### config.mk
export PLATFORM = ihp-sg13g2
export DESIGN_NAME = scg_mrs_seq
export DESIGN_NICKNAME = d
export VERILOG_FILES = /design/src/rtl/scg_mrs_seq.sv
export SDC_FILE = /design/constraint.sdc
export NUM_CORES = 1
export LEC_CHECK = 0
export ABC_AREA = 1
export BUFFER_PORTS_ARGS = -buffer_cell sg13g2_buf_2
export CAP_MARGIN = 20
export CORE_ASPECT_RATIO = 1.1
export CORE_MARGIN = 22
export CORE_UTILIZATION = 50
export DETAILED_ROUTE_END_ITERATION = 16
export PLACE_DENSITY = 0.8
export RECOVER_POWER = 100
export SETUP_SLACK_MARGIN = 0.4
export SKIP_LAST_GASP = 1
export SYNTH_ARGS = -nofsm -noshare
export SYNTH_HDL_FRONTEND = slang
export SYNTH_SLANG_ARGS = --single-unit
export TNS_END_PERCENT = 5
### constraint.sdc
create_clock -name clk -period 1.3 [get_ports clk]
set_input_delay 0.26 -clock clk [delete_from_list [all_inputs] [get_ports clk]]
set_output_delay 0.26 -clock clk [all_outputs]
set_load 0.01 [all_outputs]
### src/rtl/scg_mrs_seq.sv
// Mode-register command sequencer: optional PALL + N_REF x AREF, then MRS, with tRP/tRFC/tMRD NOP gaps.
// Outputs are registered from the next state, so command/addr/busy/done line up with the state they belong to.
module scg_mrs_seq #(
  parameter int ADDR_W = 12,
  parameter int T_RP   = 3,
  parameter int T_RFC  = 7,
  parameter int T_MRD  = 2,
  parameter int N_REF  = 2
) (
  input  logic              clk,
  input  logic              n_rst,
  input  logic              start,
  input  logic              full_seq,
  input  logic [2:0]        burst_len,
  input  logic              burst_type,
  input  logic [2:0]        cas_lat,
  input  logic              wr_single,
  output logic              busy,
  output logic              done,
  output logic              cfg_err,
  output logic [3:0]        command,
  output logic [ADDR_W-1:0] addr
);

  localparam int T_MAX = (T_RP > T_RFC) ? ((T_RP > T_MRD) ? T_RP : T_MRD)
                                        : ((T_RFC > T_MRD) ? T_RFC : T_MRD);
  localparam int WC_W  = $clog2(T_MAX + 1);
  localparam int RC_W  = (N_REF > 0) ? $clog2(N_REF + 1) : 1;

  localparam logic [WC_W-1:0]   LD_RP  = WC_W'(T_RP - 1);
  localparam logic [WC_W-1:0]   LD_RFC = WC_W'(T_RFC - 1);
  localparam logic [WC_W-1:0]   LD_MRD = WC_W'(T_MRD - 1);
  localparam logic [RC_W-1:0]   LD_REF = RC_W'(N_REF);
  localparam logic [ADDR_W-1:0] ADDR_PALL = ADDR_W'(1) << 10;

  localparam logic [3:0] CMD_NOP  = 4'd0;
  localparam logic [3:0] CMD_PALL = 4'd2;
  localparam logic [3:0] CMD_AREF = 4'd4;
  localparam logic [3:0] CMD_MRS  = 4'd8;

  typedef enum logic [2:0] {
    S_IDLE, S_PALL, S_WAIT_RP, S_AREF, S_WAIT_RFC, S_MRS, S_WAIT_MRD, S_DONE
  } state_t;

  state_t            state, state_nxt;
  logic [WC_W-1:0]   wait_cnt;
  logic [RC_W-1:0]   ref_cnt;
  logic [ADDR_W-1:0] mode_q;
  logic              err_q;

  logic              bl_bad, cl_bad;
  logic [2:0]        bl_use, cl_use;
  logic [ADDR_W-1:0] mode_in;
  logic [3:0]        cmd_nxt;
  logic [ADDR_W-1:0] addr_nxt;
  state_t            after_rp;

  // Reserved BL codes and unsupported CAS latencies fall back to BL8 / CL3.
  always_comb begin
    bl_bad  = (burst_len == 3'b100) || (burst_len == 3'b101) || (burst_len == 3'b110);
    cl_bad  = !((cas_lat == 3'b010) || (cas_lat == 3'b011));
    bl_use  = bl_bad ? 3'b011 : burst_len;
    cl_use  = cl_bad ? 3'b011 : cas_lat;
    mode_in = '0;
    mode_in[2:0] = bl_use;
    mode_in[3]   = burst_type;
    mode_in[6:4] = cl_use;
    mode_in[9]   = wr_single;
  end

  always_comb begin
    state_nxt = state;
    after_rp  = (N_REF > 0) ? S_AREF : S_MRS;
    unique case (state)
      S_IDLE:     if (start) state_nxt = full_seq ? S_PALL : S_MRS;
      S_PALL:     state_nxt = (T_RP > 1) ? S_WAIT_RP : after_rp;
      S_WAIT_RP:  if (wait_cnt == WC_W'(1)) state_nxt = after_rp;
      // ref_cnt still counts the refresh being issued in this cycle.
      S_AREF: begin
        if (T_RFC > 1)                state_nxt = S_WAIT_RFC;
        else if (ref_cnt > RC_W'(1))  state_nxt = S_AREF;
        else                          state_nxt = S_MRS;
      end
      S_WAIT_RFC: if (wait_cnt == WC_W'(1)) state_nxt = (ref_cnt != '0) ? S_AREF : S_MRS;
      S_MRS:      state_nxt = (T_MRD > 1) ? S_WAIT_MRD : S_DONE;
      S_WAIT_MRD: if (wait_cnt == WC_W'(1)) state_nxt = S_DONE;
      S_DONE:     state_nxt = S_IDLE;
      default:    state_nxt = S_IDLE;
    endcase
  end

  always_comb begin
    cmd_nxt  = CMD_NOP;
    addr_nxt = '0;
    unique case (state_nxt)
      S_PALL: begin
        cmd_nxt  = CMD_PALL;
        addr_nxt = ADDR_PALL;
      end
      S_AREF: cmd_nxt = CMD_AREF;
      S_MRS: begin
        cmd_nxt  = CMD_MRS;
        addr_nxt = (state == S_IDLE) ? mode_in : mode_q;
      end
      default: ;
    endcase
  end

  always_ff @(posedge clk or negedge n_rst) begin
    if (!n_rst) begin
      state    <= S_IDLE;
      wait_cnt <= '0;
      ref_cnt  <= '0;
      mode_q   <= '0;
      err_q    <= 1'b0;
      busy     <= 1'b0;
      done     <= 1'b0;
      cfg_err  <= 1'b0;
      command  <= CMD_NOP;
      addr     <= '0;
    end else begin
      state <= state_nxt;

      if (state == S_IDLE && start) begin
        mode_q <= mode_in;
        err_q  <= bl_bad | cl_bad;
      end

      if (state_nxt == S_WAIT_RP && state != S_WAIT_RP)
        wait_cnt <= LD_RP;
      else if (state_nxt == S_WAIT_RFC && state != S_WAIT_RFC)
        wait_cnt <= LD_RFC;
      else if (state_nxt == S_WAIT_MRD && state != S_WAIT_MRD)
        wait_cnt <= LD_MRD;
      else if (wait_cnt != '0)
        wait_cnt <= wait_cnt - 1'b1;

      if (state_nxt == S_PALL)
        ref_cnt <= LD_REF;
      else if (state == S_AREF && ref_cnt != '0)
        ref_cnt <= ref_cnt - 1'b1;

      busy    <= (state_nxt != S_IDLE);
      done    <= (state_nxt == S_DONE);
      cfg_err <= (state_nxt == S_DONE) ? err_q : 1'b0;
      command <= cmd_nxt;
      addr    <= addr_nxt;
    end
  end

endmodule

# Yosys cells after proc, flatten, opt, wreduce, memory -nomap -nowiden
# Cells that the tools add are included.
classes:
  n_addsub: 2
  eq_ne: 23
  n_mux: 19
  bitwise_logic: 1
  reduce_logical: 15
op_table:
  columns: ["cell", "count"]
  rows:
  - ["3-bit 2-to-1 mux", 12]
  - ["3-bit == test, second input constant", 11]
  - ["3-bit case mux with 8 select lines", 1]
  - ["11-bit case mux with 2 select lines", 1]
  - ["3-bit by 2-bit == test with 1-bit output, second input constant", 6]
  - ["4-bit case mux with 3 select lines", 1]
  - ["10-bit 2-to-1 mux", 1]
  - ["3-bit by 1-bit == test with 1-bit output, second input constant", 3]
  - ["3-bit != test, second input constant", 2]
  - ["3-bit nonzero test", 2]
  - ["1-bit logical AND", 5]
  - ["2-bit 2-to-1 mux", 2]
  - ["2-bit nonzero test", 2]
  - ["4-bit nonzero test", 1]
  - ["3-bit logical NOT", 1]
  - ["1-bit logical OR", 3]
  - ["3-bit by 2-bit != test with 1-bit output, second input constant", 1]
  - ["3-bit by 1-bit subtractor with 3-bit output, second input constant", 1]
  - ["2-bit by 1-bit subtractor with 2-bit output, second input constant", 1]
  - ["1-bit logical NOT", 1]
  - ["1-bit 2-to-1 mux", 1]
  - ["1-bit OR", 1]
totals:
  reg_bits: 36
  in_bits: 12
  output_inout_bits: 19
  wordCells: 70

# Logic depth before layout (Yosys ltp)
# Gate-level depths: netlist of run 1.
logic_depth:
  depth_word: 9
  depth_mapped: 8
  depth_no_buf: 8

# Worst setup path after synthesis of run 1
# OpenSTA, ideal clock, no wires.
synth_timing:
  kind: "flip-flop to flip-flop"
  startpoint: "register state[1]"
  endpoint: "register addr[3]"
  setup_time_ps: 124
  t_arrival_ps: 789
  required_time_ps: 1176
  setup_slack_ps: 387
  stages_incl_launch_ff: 8
  n_path_buf: 1
  synth_period_minus_slack_ps: 913
  cell_sequence: "dfrbpq_1 > nor2_2 > nand2_1 > inv_1 > buf_1 > nand2_1 > o21ai_1 > nor2b_1"
synth_via:
  elab_chain_len: 4
  elab_cells_between_ends: 17
  cone_classes: "9 x eq/ne; 7 x mux; 1 x reduce/logical"
synth_rtl:
  columns: ["item", "line_no", "source"]
  rows:
  - ["from (decl)", "45", "state_t state, state_nxt;"]
  - ["from (signal assigned)", "122", "state <= state_nxt;"]
  - ["3-bit == test, or another cell as far along", "74", "unique case (state)"]
  - ["3-bit case mux with 8 select lines", "74", null]
  - ["3-bit == test or 3-bit by 1-bit == test with 1-bit output (tied branches)", "95", "unique case (state_nxt)"]
  - ["11-bit case mux with 2 select lines (*)", "95", null]
  - ["named net addr_nxt[3]", "55", "logic [ADDR_W-1:0] addr_nxt;"]
  - ["to (signal assigned)", "147", "addr <= addr_nxt;"]
  - ["to (decl)", "22", "output logic [ADDR_W-1:0] addr"]
# The timed path passes the listed nets; every way through them passes the cells marked *.
# A chain may end at the register's enable or synchronous reset.

# Worst setup path in the final report of run 1
layout_timing:
  startpoint: "register state[1]"
  endpoint: "register addr[1]"
layout_via:
  elab_chain_len: 4
  elab_cells_between_ends: 17
  cone_classes: "9 x eq/ne; 7 x mux; 1 x reduce/logical"
layout_rtl:
  columns: ["item", "line_no"]
  rows:
  - ["3-bit == test, or another cell as far along", "74"]
  - ["3-bit case mux with 8 select lines (*)", "74"]
  - ["named net state_nxt[0]", "45"]
  - ["3-bit == test or 3-bit by 1-bit == test with 1-bit output (tied branches)", "95"]
  - ["11-bit case mux with 2 select lines (*)", "95"]
  - ["named net addr_nxt[1]", "55"]
# Marks and branches as above.

==> qor.csv, run 1 <==
metric,value,unit
"most common cell after layout, fill and taps aside",buf_1,
syn avg cell area,16.6,µm²
gr usage total,5.16,%
fin util,61.1,%
Antenna diodes,0,
worst slew pin tran,211,ps
1st-iter DRT viols,65,
Comb power frac,26.4,%
CP Max Fanout,8,
Slew Limit Fails,0,
pin count of the biggest net entering global routing,9,
initial core utilization,51.2,%
DRT Wirelength,4.39,mm
status,finished clean,
Root Driver,buf_4,
register area share after synthesis,60.8,%
via count of the first global-routing pass,1088,
Skew-Pair Late Insertion Delay,210,ps
static leakage,129,nW
hpwl dp,3.24,mm
WL Metal3,1.59,mm
H-Tree Depth,3,
fmax,924,MHz
DP Area,2680,µm²
unrepaired setup endpoints after global routing,yes,
most frequent cells in the layout,"buf_1, dfrbpq_1, o21ai_1",
share of power burned in registers,58.4,%
clock-pin slew on the worst setup and hold paths,40,ps
"antenna viol nets, final",0,
clk buf depth,2,
die height,117,µm
Hold Startpoint,wr_single,
Worst path max stage delay,210,ps
final hold vios,0,
Hold Crit Class,in2reg,
"Critical Path, Cell by Cell",nor2_1 > nand3_1 > nand2_2 > nor2b_1 > nand2_2 > nor2b_1,
grt ovf,0,
kind of critical path,reg2reg,
total power after layout,3.07,mW
Power Dens Cells,1060,nW/µm²
Core ar.,4720,µm²
P_sw,774,µW
worst r2r src,state[1],
Critical Path Sink Type,register,
Max-Cap Viols,0,
Yosys top cell area share,60.8,%
Synth Instances,146,
# clock sinks,30,
Metal4 routed WL,164,µm
die footprint,12900,µm²
r2r setup slk,220,ps
row count,19,
Int Pwr,2.29,mW
"Buf+Inv Stages, Crit Path",0,
drt pass-1 iters,4,
CTS tree,built,
Final setup viols,0,
TNS Setup,0,ps
placed insts,176,
Finished Cell Area,2880,µm²
Area growth syn-to-layout,19.4,%
WL/cell,22.1,µm
"Data arrival, critical path",1160,ps
IO Port Bufs,26,
gpl congestion,0.506,
period utilization,83.3,%
Hold Path End,mode_q[9],
Syn. warnings,1,
Top delay family on crit path,simple AND/OR/NAND/NOR gates,
Final nets,211,
share of layout cells above drive strength 1,15.1,%
worst vdd ir,12.7,mV
cell taking the most area after synthesis,dfrbpq_1,
Seq cells post-synth,30,
largest cells by area after synthesis,"dfrbpq_1, o21ai_1, nand2_1",
initial antenna violation count,0,
Fin Clk Skew,6.79,ps
CP startpoint kind,register,
Rel. slew slack,91.6,%
DR vias,1082,
Mapped Area,2420,µm²
Num CTS Buffers,9,
Taps Inserted,0,
WP data required,1380,ps
Crit-path slowest cell,dfrbpq_1,
first-pass GRT wire length,7.03,mm
Vias/cell,5.44,
CTS Hold Bufs,0,
post-synth cell types,21,
Clk network pwr share,15.3,%
CP startpoint,state[1],
max-fanout violation count,0,
Sw Ratio,25.2,%
die width,110,µm
IO Count,31,
post-route DRC violation count,0,
cell depth of the worst hold path,3,
Tmin final,1080,ps
WL Metal2,2.63,mm
R2R depth,6,
reg-to-reg endpoint,addr[1],
Final Non-Filler Cells,199,
## metal layers
| layer | global-route usage [%] | vias to the layer above | share of wire, % |
|---|---|---|---|
| Metal5 | 0 | - | 0 |
| Metal4 | 0.299 | 0 | 3.7 |
| Metal3 | 6.51 | 40 | 36 |
| Metal2 | 15.0 | 456 | 60 |
| Metal1 | - | 586 | - |
## what timing repair did
item                                    in CTS  in global routing
pin swaps                                    7                  5
endpoints found under the setup margin      16                 20
setup buffers                               12                  0
resized for setup                            8                  5
## cells by family (layout without fill, tap and decap cells)
| kind of cell | count (synthesis) | count (layout) | synth area share, % |
|---|---|---|---|
| buffers and inverters | 26 | 75 | 6.53 |
| flip-flops | 30 | 30 | 60.8 |
| AO/OA/AOI/OAI | 28 | 28 | 10.7 |
| other | 1 | 5 | 0.300 |
| XOR/XNOR | 1 | 1 | 0.601 |
| AND/OR/NAND/NOR | 60 | 60 | 21.1 |
## power by group through the flow
stage / Combinational [mW] / Clock [mW] / Sequential [mW]
floorplan: 0.497 / 0 / 1.82
global placement: 0.716 / 0 / 1.80
detailed placement: 0.746 / 0 / 1.82
CTS: 0.838 / 0.480 / 1.80
global route: 0.913 / 0.514 / 1.81
finish: 0.809 / 0.469 / 1.79
## sequential cells by signal (all words and copies together) (netlist names), 2 cells and up
register  count
command       3
addr          8
state         3
wait_cnt      3
ref_cnt       2
mode_q        7
## worst min-delay path: cells and delay by family
family                 cells  cell delay [ps]
buffers and inverters      1               60
and+or+nand+nor            1               40
AOI/OAI and AO/OA          1               40
## how the worst max path moves through the flow
stage | end | slack [ps] | cells past startpoint
floorplan | addr[4] | 400 | 6
detailed placement | addr[1] | 200 | 6
global placement | addr[4] | 250 | 6
CTS | addr[1] | 330 | 6
finish | addr[1] | 220 | 6
global route | addr[1] | 110 | 7
## synthesized netlist by cell type
cell / number
a21oi_1: 5
nor3_1: 2
dfrbpq_1: 30
nand2_1: 21
nor3_2: 1
a21o_1: 1
nand2_2: 2
o21ai_1: 22
xnor2_1: 1
nor2b_2: 2
inv_2: 2
nor2_2: 1
inv_1: 17
tielo: 1
nand2b_1: 3
nand3_1: 7
nor2b_1: 8
buf_1: 7
and3_1: 1
nor2_1: 11
and2_1: 1
## area by class of cell
| class | instances | area, µm² |
|---|---|---|
| Sequential cell | 30 | 1470 |
| Clock inverter | 2 | 10.9 |
| Multi-Input combinational cell | 89 | 778 |
| Tie cell | 5 | 36.3 |
| Fill cell | 253 | 1840 |
| Clock buffer | 9 | 131 |
| Inverter | 19 | 107 |
| Timing Repair Buffer | 45 | 348 |
## metrics by stage
stage               setup slack [ps]  hold WS, ps
floorplan                        402          259
global placement                 249          269
detailed placement               201          274
CTS                              327          230
global route                     114          223
finish                           217          230
Power figures use the tool's default switching activity.
==> run 2: changes to the inputs <==
Settings changed: ABC_AREA 1 to 0.
Clock period 1.3 ns to 1 ns, I/O delays scaled along.
==> run 2 against run 1 <==
Worst hold slack got worse by 54 ps. Combinational power increased by 19%. Non-clock buffer count down 3. Synthesized cell count decreased by 6.8%. Core utilization rose by 1.0 points. Critical path type unchanged. Fmax rose by 15%. Wire length increased by 4.3%. Largest cell class unchanged. Global-route usage is essentially flat. Critical path depth decreased by 1.
==> qor.csv, run 2 <==
metric,value,unit
status,finished clean,
post-route DRC violation count,0,
drt pass-1 iters,4,
Hold Crit Class,in2reg,
Crit-path slowest cell,dfrbpq_1,
period utilization,94.0,%
top_reg_cell synth,dfrbpq_1,
clk buf depth,2,
"Critical Path, Cell by Cell",nor3_2 > buf_2 > buf_2 > a21oi_1 > nor2b_1,
Power Dens Cells,1340,nW/µm²
DRT Wirelength,4.58,mm
Syn. warnings,1,
Seq cells post-synth,30,
clock-pin slew on the worst setup and hold paths,40,ps
"most common cell after layout, fill and taps aside",buf_1,
CP startpoint kind,register,
first-pass GRT wire length,7.14,mm
Root Driver,buf_4,
CTS tree,built,
largest cells by area after synthesis,"dfrbpq_1, a21oi_1, nand2_1",
Slew Limit Fails,0,
most frequent cells in the layout,"buf_1, dfrbpq_1, nor2_1, nand2_1, buf_2",
final worst slack,60.0,ps
Yosys top cell area share,61.0,%
register area share after synthesis,61.0,%
static leakage,128,nW
gpl congestion,0.524,
Top reg by flops,addr,
"Data arrival, critical path",1040,ps
Tmin final,940,ps
Final setup viols,0,
r2r setup slk,60,ps
CP most frequent cell,buf_2,
worst slew pin tran,233,ps
"antenna viol nets, final",0,
TNS Setup,0,ps
fin util,62.1,%
kind of critical path,reg2reg,
IO Count,31,
max-fanout violation count,0,
Final Non-Filler Cells,189,
die height,117,µm
Mapped Area,2410,µm²
final hold vios,0,
Fin Clk Skew,6.63,ps
share of layout cells above drive strength 1,22.2,%
gr usage total,5.21,%
IO Port Bufs,26,
Synth Instances,136,
Largest register FFs,8,
DR vias,1108,
# clock sinks,30,
1st-iter DRT viols,67,
hpwl dp,3.43,mm
CTS Hold Bufs,0,
Vias/cell,5.86,
Area growth syn-to-layout,21.9,%
via count of the first global-routing pass,1107,
Post-Place Setup Slack,72.3,ps
Antenna diodes,0,
Skew-Pair Late Insertion Delay,210,ps
Taps Inserted,0,
top flop regs,"addr: 8 flops, mode_q: 7 flops",
placed insts,166,
pin count of the biggest net entering global routing,9,
Core ar.,4720,µm²
hold slack,177,ps
Worst path max stage delay,240,ps
Max-Cap Viols,0,
WP data required,1100,ps
Num CTS Buffers,9,
syn avg cell area,17.7,µm²
worst vdd ir,7.27,mV
grt ovf,0,
CP Max Fanout,7,
initial core utilization,51.0,%
Rel. slew slack,90.7,%
die width,110,µm
Synth top cells by count,"dfrbpq_1, nand2_1, nor2_1",
cell taking the most area after synthesis,dfrbpq_1,
die footprint,12900,µm²
Final nets,196,
initial antenna violation count,0,
unrepaired setup endpoints after global routing,yes,
H-Tree Depth,3,
fmax,1060,MHz
row count,19,
WL/cell,24.2,µm
post-synth cell types,25,
top-count cell post-synth,dfrbpq_1,
Critical Path Sink Type,register,
## run 2: changes by cell type after synthesis, sizes merged, moves of 5 or more
cell   change
a21oi      +9
o21ai     -11
inv       -11
nor2b      -5
nand2      -7
nand3      -5
## run 2: layout make-up
cell class	instances	area, µm²
fill	241	1790
tie	5	36.3
timing repair buffer	42	352
inverter	8	43.5
clock buffer	14	167
clock inverter	2	10.9
sequential	30	1480
multi-input combinational	88	847
## run 2: through the flow
step / instance area [µm²] / power (mW)
3_3_place_gp: 2670 / 3.05
6_report: 2930 / 3.93
4_1_cts: 2930 / 3.91
2_1_floorplan: 2440 / 2.84
3_5_place_dp: 2670 / 3.13
5_1_grt: 2930 / 4.12
## run 2: power by group
part           switching, mW  internal (mW)
clock network          0.293          0.390
registers              0.172           2.11
logic                  0.500          0.464
## run 2: worst max-delay path, delay by kind of cell, from the launching register on
| kind | cells | cell delay (ps) |
|---|---|---|
| AO/OA/AOI/OAI | 1 | 60 |
| buffers and inverters | 2 | 250 |
| flip-flops | 1 | 240 |
| AND/OR/NAND/NOR | 2 | 280 |
## run 2: repair_timing
item | CTS | global route
hold endpoints to repair | 0 | 0
pin swaps | 4 | 2
setup buffers | 4 | 3
resized for setup | 13 | 2
endpoints found under the setup margin | 44 | 44
## run 2: layer usage
metal   GRT usage (%)  up-vias  wire [µm]
Metal2           15.2      500       2690
Metal5              0        -          0
Metal4              0        0        183
Metal1              -      567          -
Metal3           6.76       41       1710
## run 2: kinds of logic (layout without fill, tap and decap cells)
logic type             after synthesis  count (layout)  synth area share [%]
AO/OA/AOI/OAI                       27              27                  10.5
XOR/XNOR                             1               1                 0.603
buffers and inverters               17              66                  4.97
flip-flops                          30              30                  61.0
multiplexers                         3               3                  2.41
other                                1               5                 0.301
AND/OR/NAND/NOR                     57              57                  20.2
## run 2: final timing paths
path | start | to | cells after the start
max in group asynchronous | n_rst | command[3] | 2
hold reg to reg | mode_q[5] | mode_q[5] | 2
setup reg to reg | state[0] | addr[1] | 5
hold / removal | full_seq | command[1] | 2
setup / recovery | state[0] | addr[1] | 5
min in group asynchronous | n_rst | wait_cnt[2] | 1
==> run 3: changes to the inputs <==
Settings changed: CORE_MARGIN 22 to 20.
==> run 3 against run 2 <==
Clock skew up 1.5 ps. Highest routed layer unchanged. Final area about the same. Cell count up 3.7%.
==> qor.csv, run 3 (synthesis gave the netlist of run 2 again) <==
metric,value,unit
hpwl dp,2.97,mm
Root Driver,buf_2,
CTS Hold Bufs,0,
"Critical Path, Cell by Cell",buf_1 > nor2_1 > o21ai_1 > a21o_2 > buf_1 > inv_1,
TNS Setup,0,ps
IO Port Bufs,26,
pin count of the biggest net entering global routing,9,
CP Max Fanout,8,
Taps Inserted,0,
clock-pin slew on the worst setup and hold paths,50,ps
IO Count,31,
Fin Clk Skew,8.15,ps
Core ar.,4470,µm²
Num CTS Buffers,9,
static leakage,111,nW
Crit-path slowest cell,dfrbpq_1,
CTS tree,built,
unrepaired setup endpoints after global routing,yes,
initial core utilization,53.8,%
CP most frequent cell,buf_1,
total power after layout,3.78,mW
Tmin final,918,ps
H-Tree Depth,3,
first-pass GRT wire length,6.27,mm
share of layout cells above drive strength 1,19.9,%
Top reg by flops,addr,
Final setup viols,0,
placed insts,167,
# clock sinks,30,
initial antenna violation count,0,
cell depth of the worst hold path,2,
die height,113,µm
max-fanout violation count,0,
Hold Startpoint,full_seq,
Top delay family on crit path,compound AO/OA/AOI/OAI gates,
post-route DRC violation count,0,
WL/cell,21.3,µm
fin util,65.6,%
worst slew pin tran,223,ps
via count of the first global-routing pass,1026,
Largest register FFs,8,
top flop regs,"addr: 8 flops, mode_q: 7 flops",
CP startpoint kind,register,
die footprint,12000,µm²
R2R depth,6,
Skew-Pair Late Insertion Delay,220,ps
Area growth syn-to-layout,21.9,%
Hold Path End,command[1],
1st-iter DRT viols,84,
worst r2r src,state[0],
Final Non-Filler Cells,196,
Critical Path Sink Type,register,
clk buf depth,2,
grt ovf,0,
Antenna diodes,0,
Finished Cell Area,2940,µm²
"antenna viol nets, final",0,
drt pass-1 iters,4,
Hold Crit Class,in2reg,
Vias/cell,5.51,
worst vdd ir,9.38,mV
row count,18,
Rel. slew slack,91.1,%
period utilization,91.8,%
Max-Cap Viols,0,
DRT Wirelength,4.17,mm
fmax,1090,MHz
Power Dens Cells,1290,nW/µm²
DP Area,2680,µm²
final hold vios,0,
Final nets,204,
DR vias,1079,
Worst path max stage delay,220,ps
most frequent cells in the layout,"buf_1, dfrbpq_1, buf_2",
r2r setup slk,80,ps
"Data arrival, critical path",1030,ps
"most common cell after layout, fill and taps aside",buf_1,
die width,106,µm
kind of critical path,reg2reg,
WP data required,1110,ps
Slew Limit Fails,0,
status,finished clean,
FILL cells,227,
gr usage total,4.86,%
gpl congestion,0.506,
reg-to-reg endpoint,command[3],
"Buf+Inv Stages, Crit Path",3,
==> run 3: power by group <==
| part | internal [mW] | switching [mW] |
|---|---|---|
| clock | 0.227 | 0.269 |
| combinational | 0.513 | 0.503 |
| sequential | 2.10 | 0.164 |
==> run 3: per-layer routing <==
layer	vias up	wire length [µm]	global-route usage [%]
Metal1	575	-	-
Metal2	480	2430	13.8
Metal3	24	1620	6.63
Metal4	0	114	0
Metal5	-	0	0
==> run 3: how the worst max path moves through the flow <==
stage	cells past startpoint	slack (ps)	from	end
floorplan	3	150	state[0]	mode_q[3]
global placement	5	90	start	addr[3]
detailed placement	5	60	start	addr[3]
CTS	4	140	wait_cnt[2]	addr[3]
global route	5	20	state[0]	addr[9]
finish	6	80	state[0]	command[3]
==> run 3: per-stage QoR <==
step                hold slack (ps)  worst slack [ps]
floorplan                       255               147
global placement                273              88.8
detailed placement              279              62.8
CTS                             150               139
global route                    146              23.5
finish                          160              81.5
==> run 3: final cells by class <==
class | count | area [µm²] | share of cell area [%]
repair buffers | 50 | 417 | 14.2
multi-input cells | 88 | 842 | 28.7
clock inverters | 2 | 10.9 | 0.371
tie cells | 5 | 36.3 | 1.24
clock buffers | 13 | 111 | 3.77
flip-flops and latches | 30 | 1480 | 50.2
inverters | 8 | 43.5 | 1.48
==> run 3: timing repair <==
item,CTS,global route
setup buffers,6,8
gates resized for setup,10,4
setup endpoints to repair,44,44
hold endpoints to repair,0,0
pin swaps,3,5
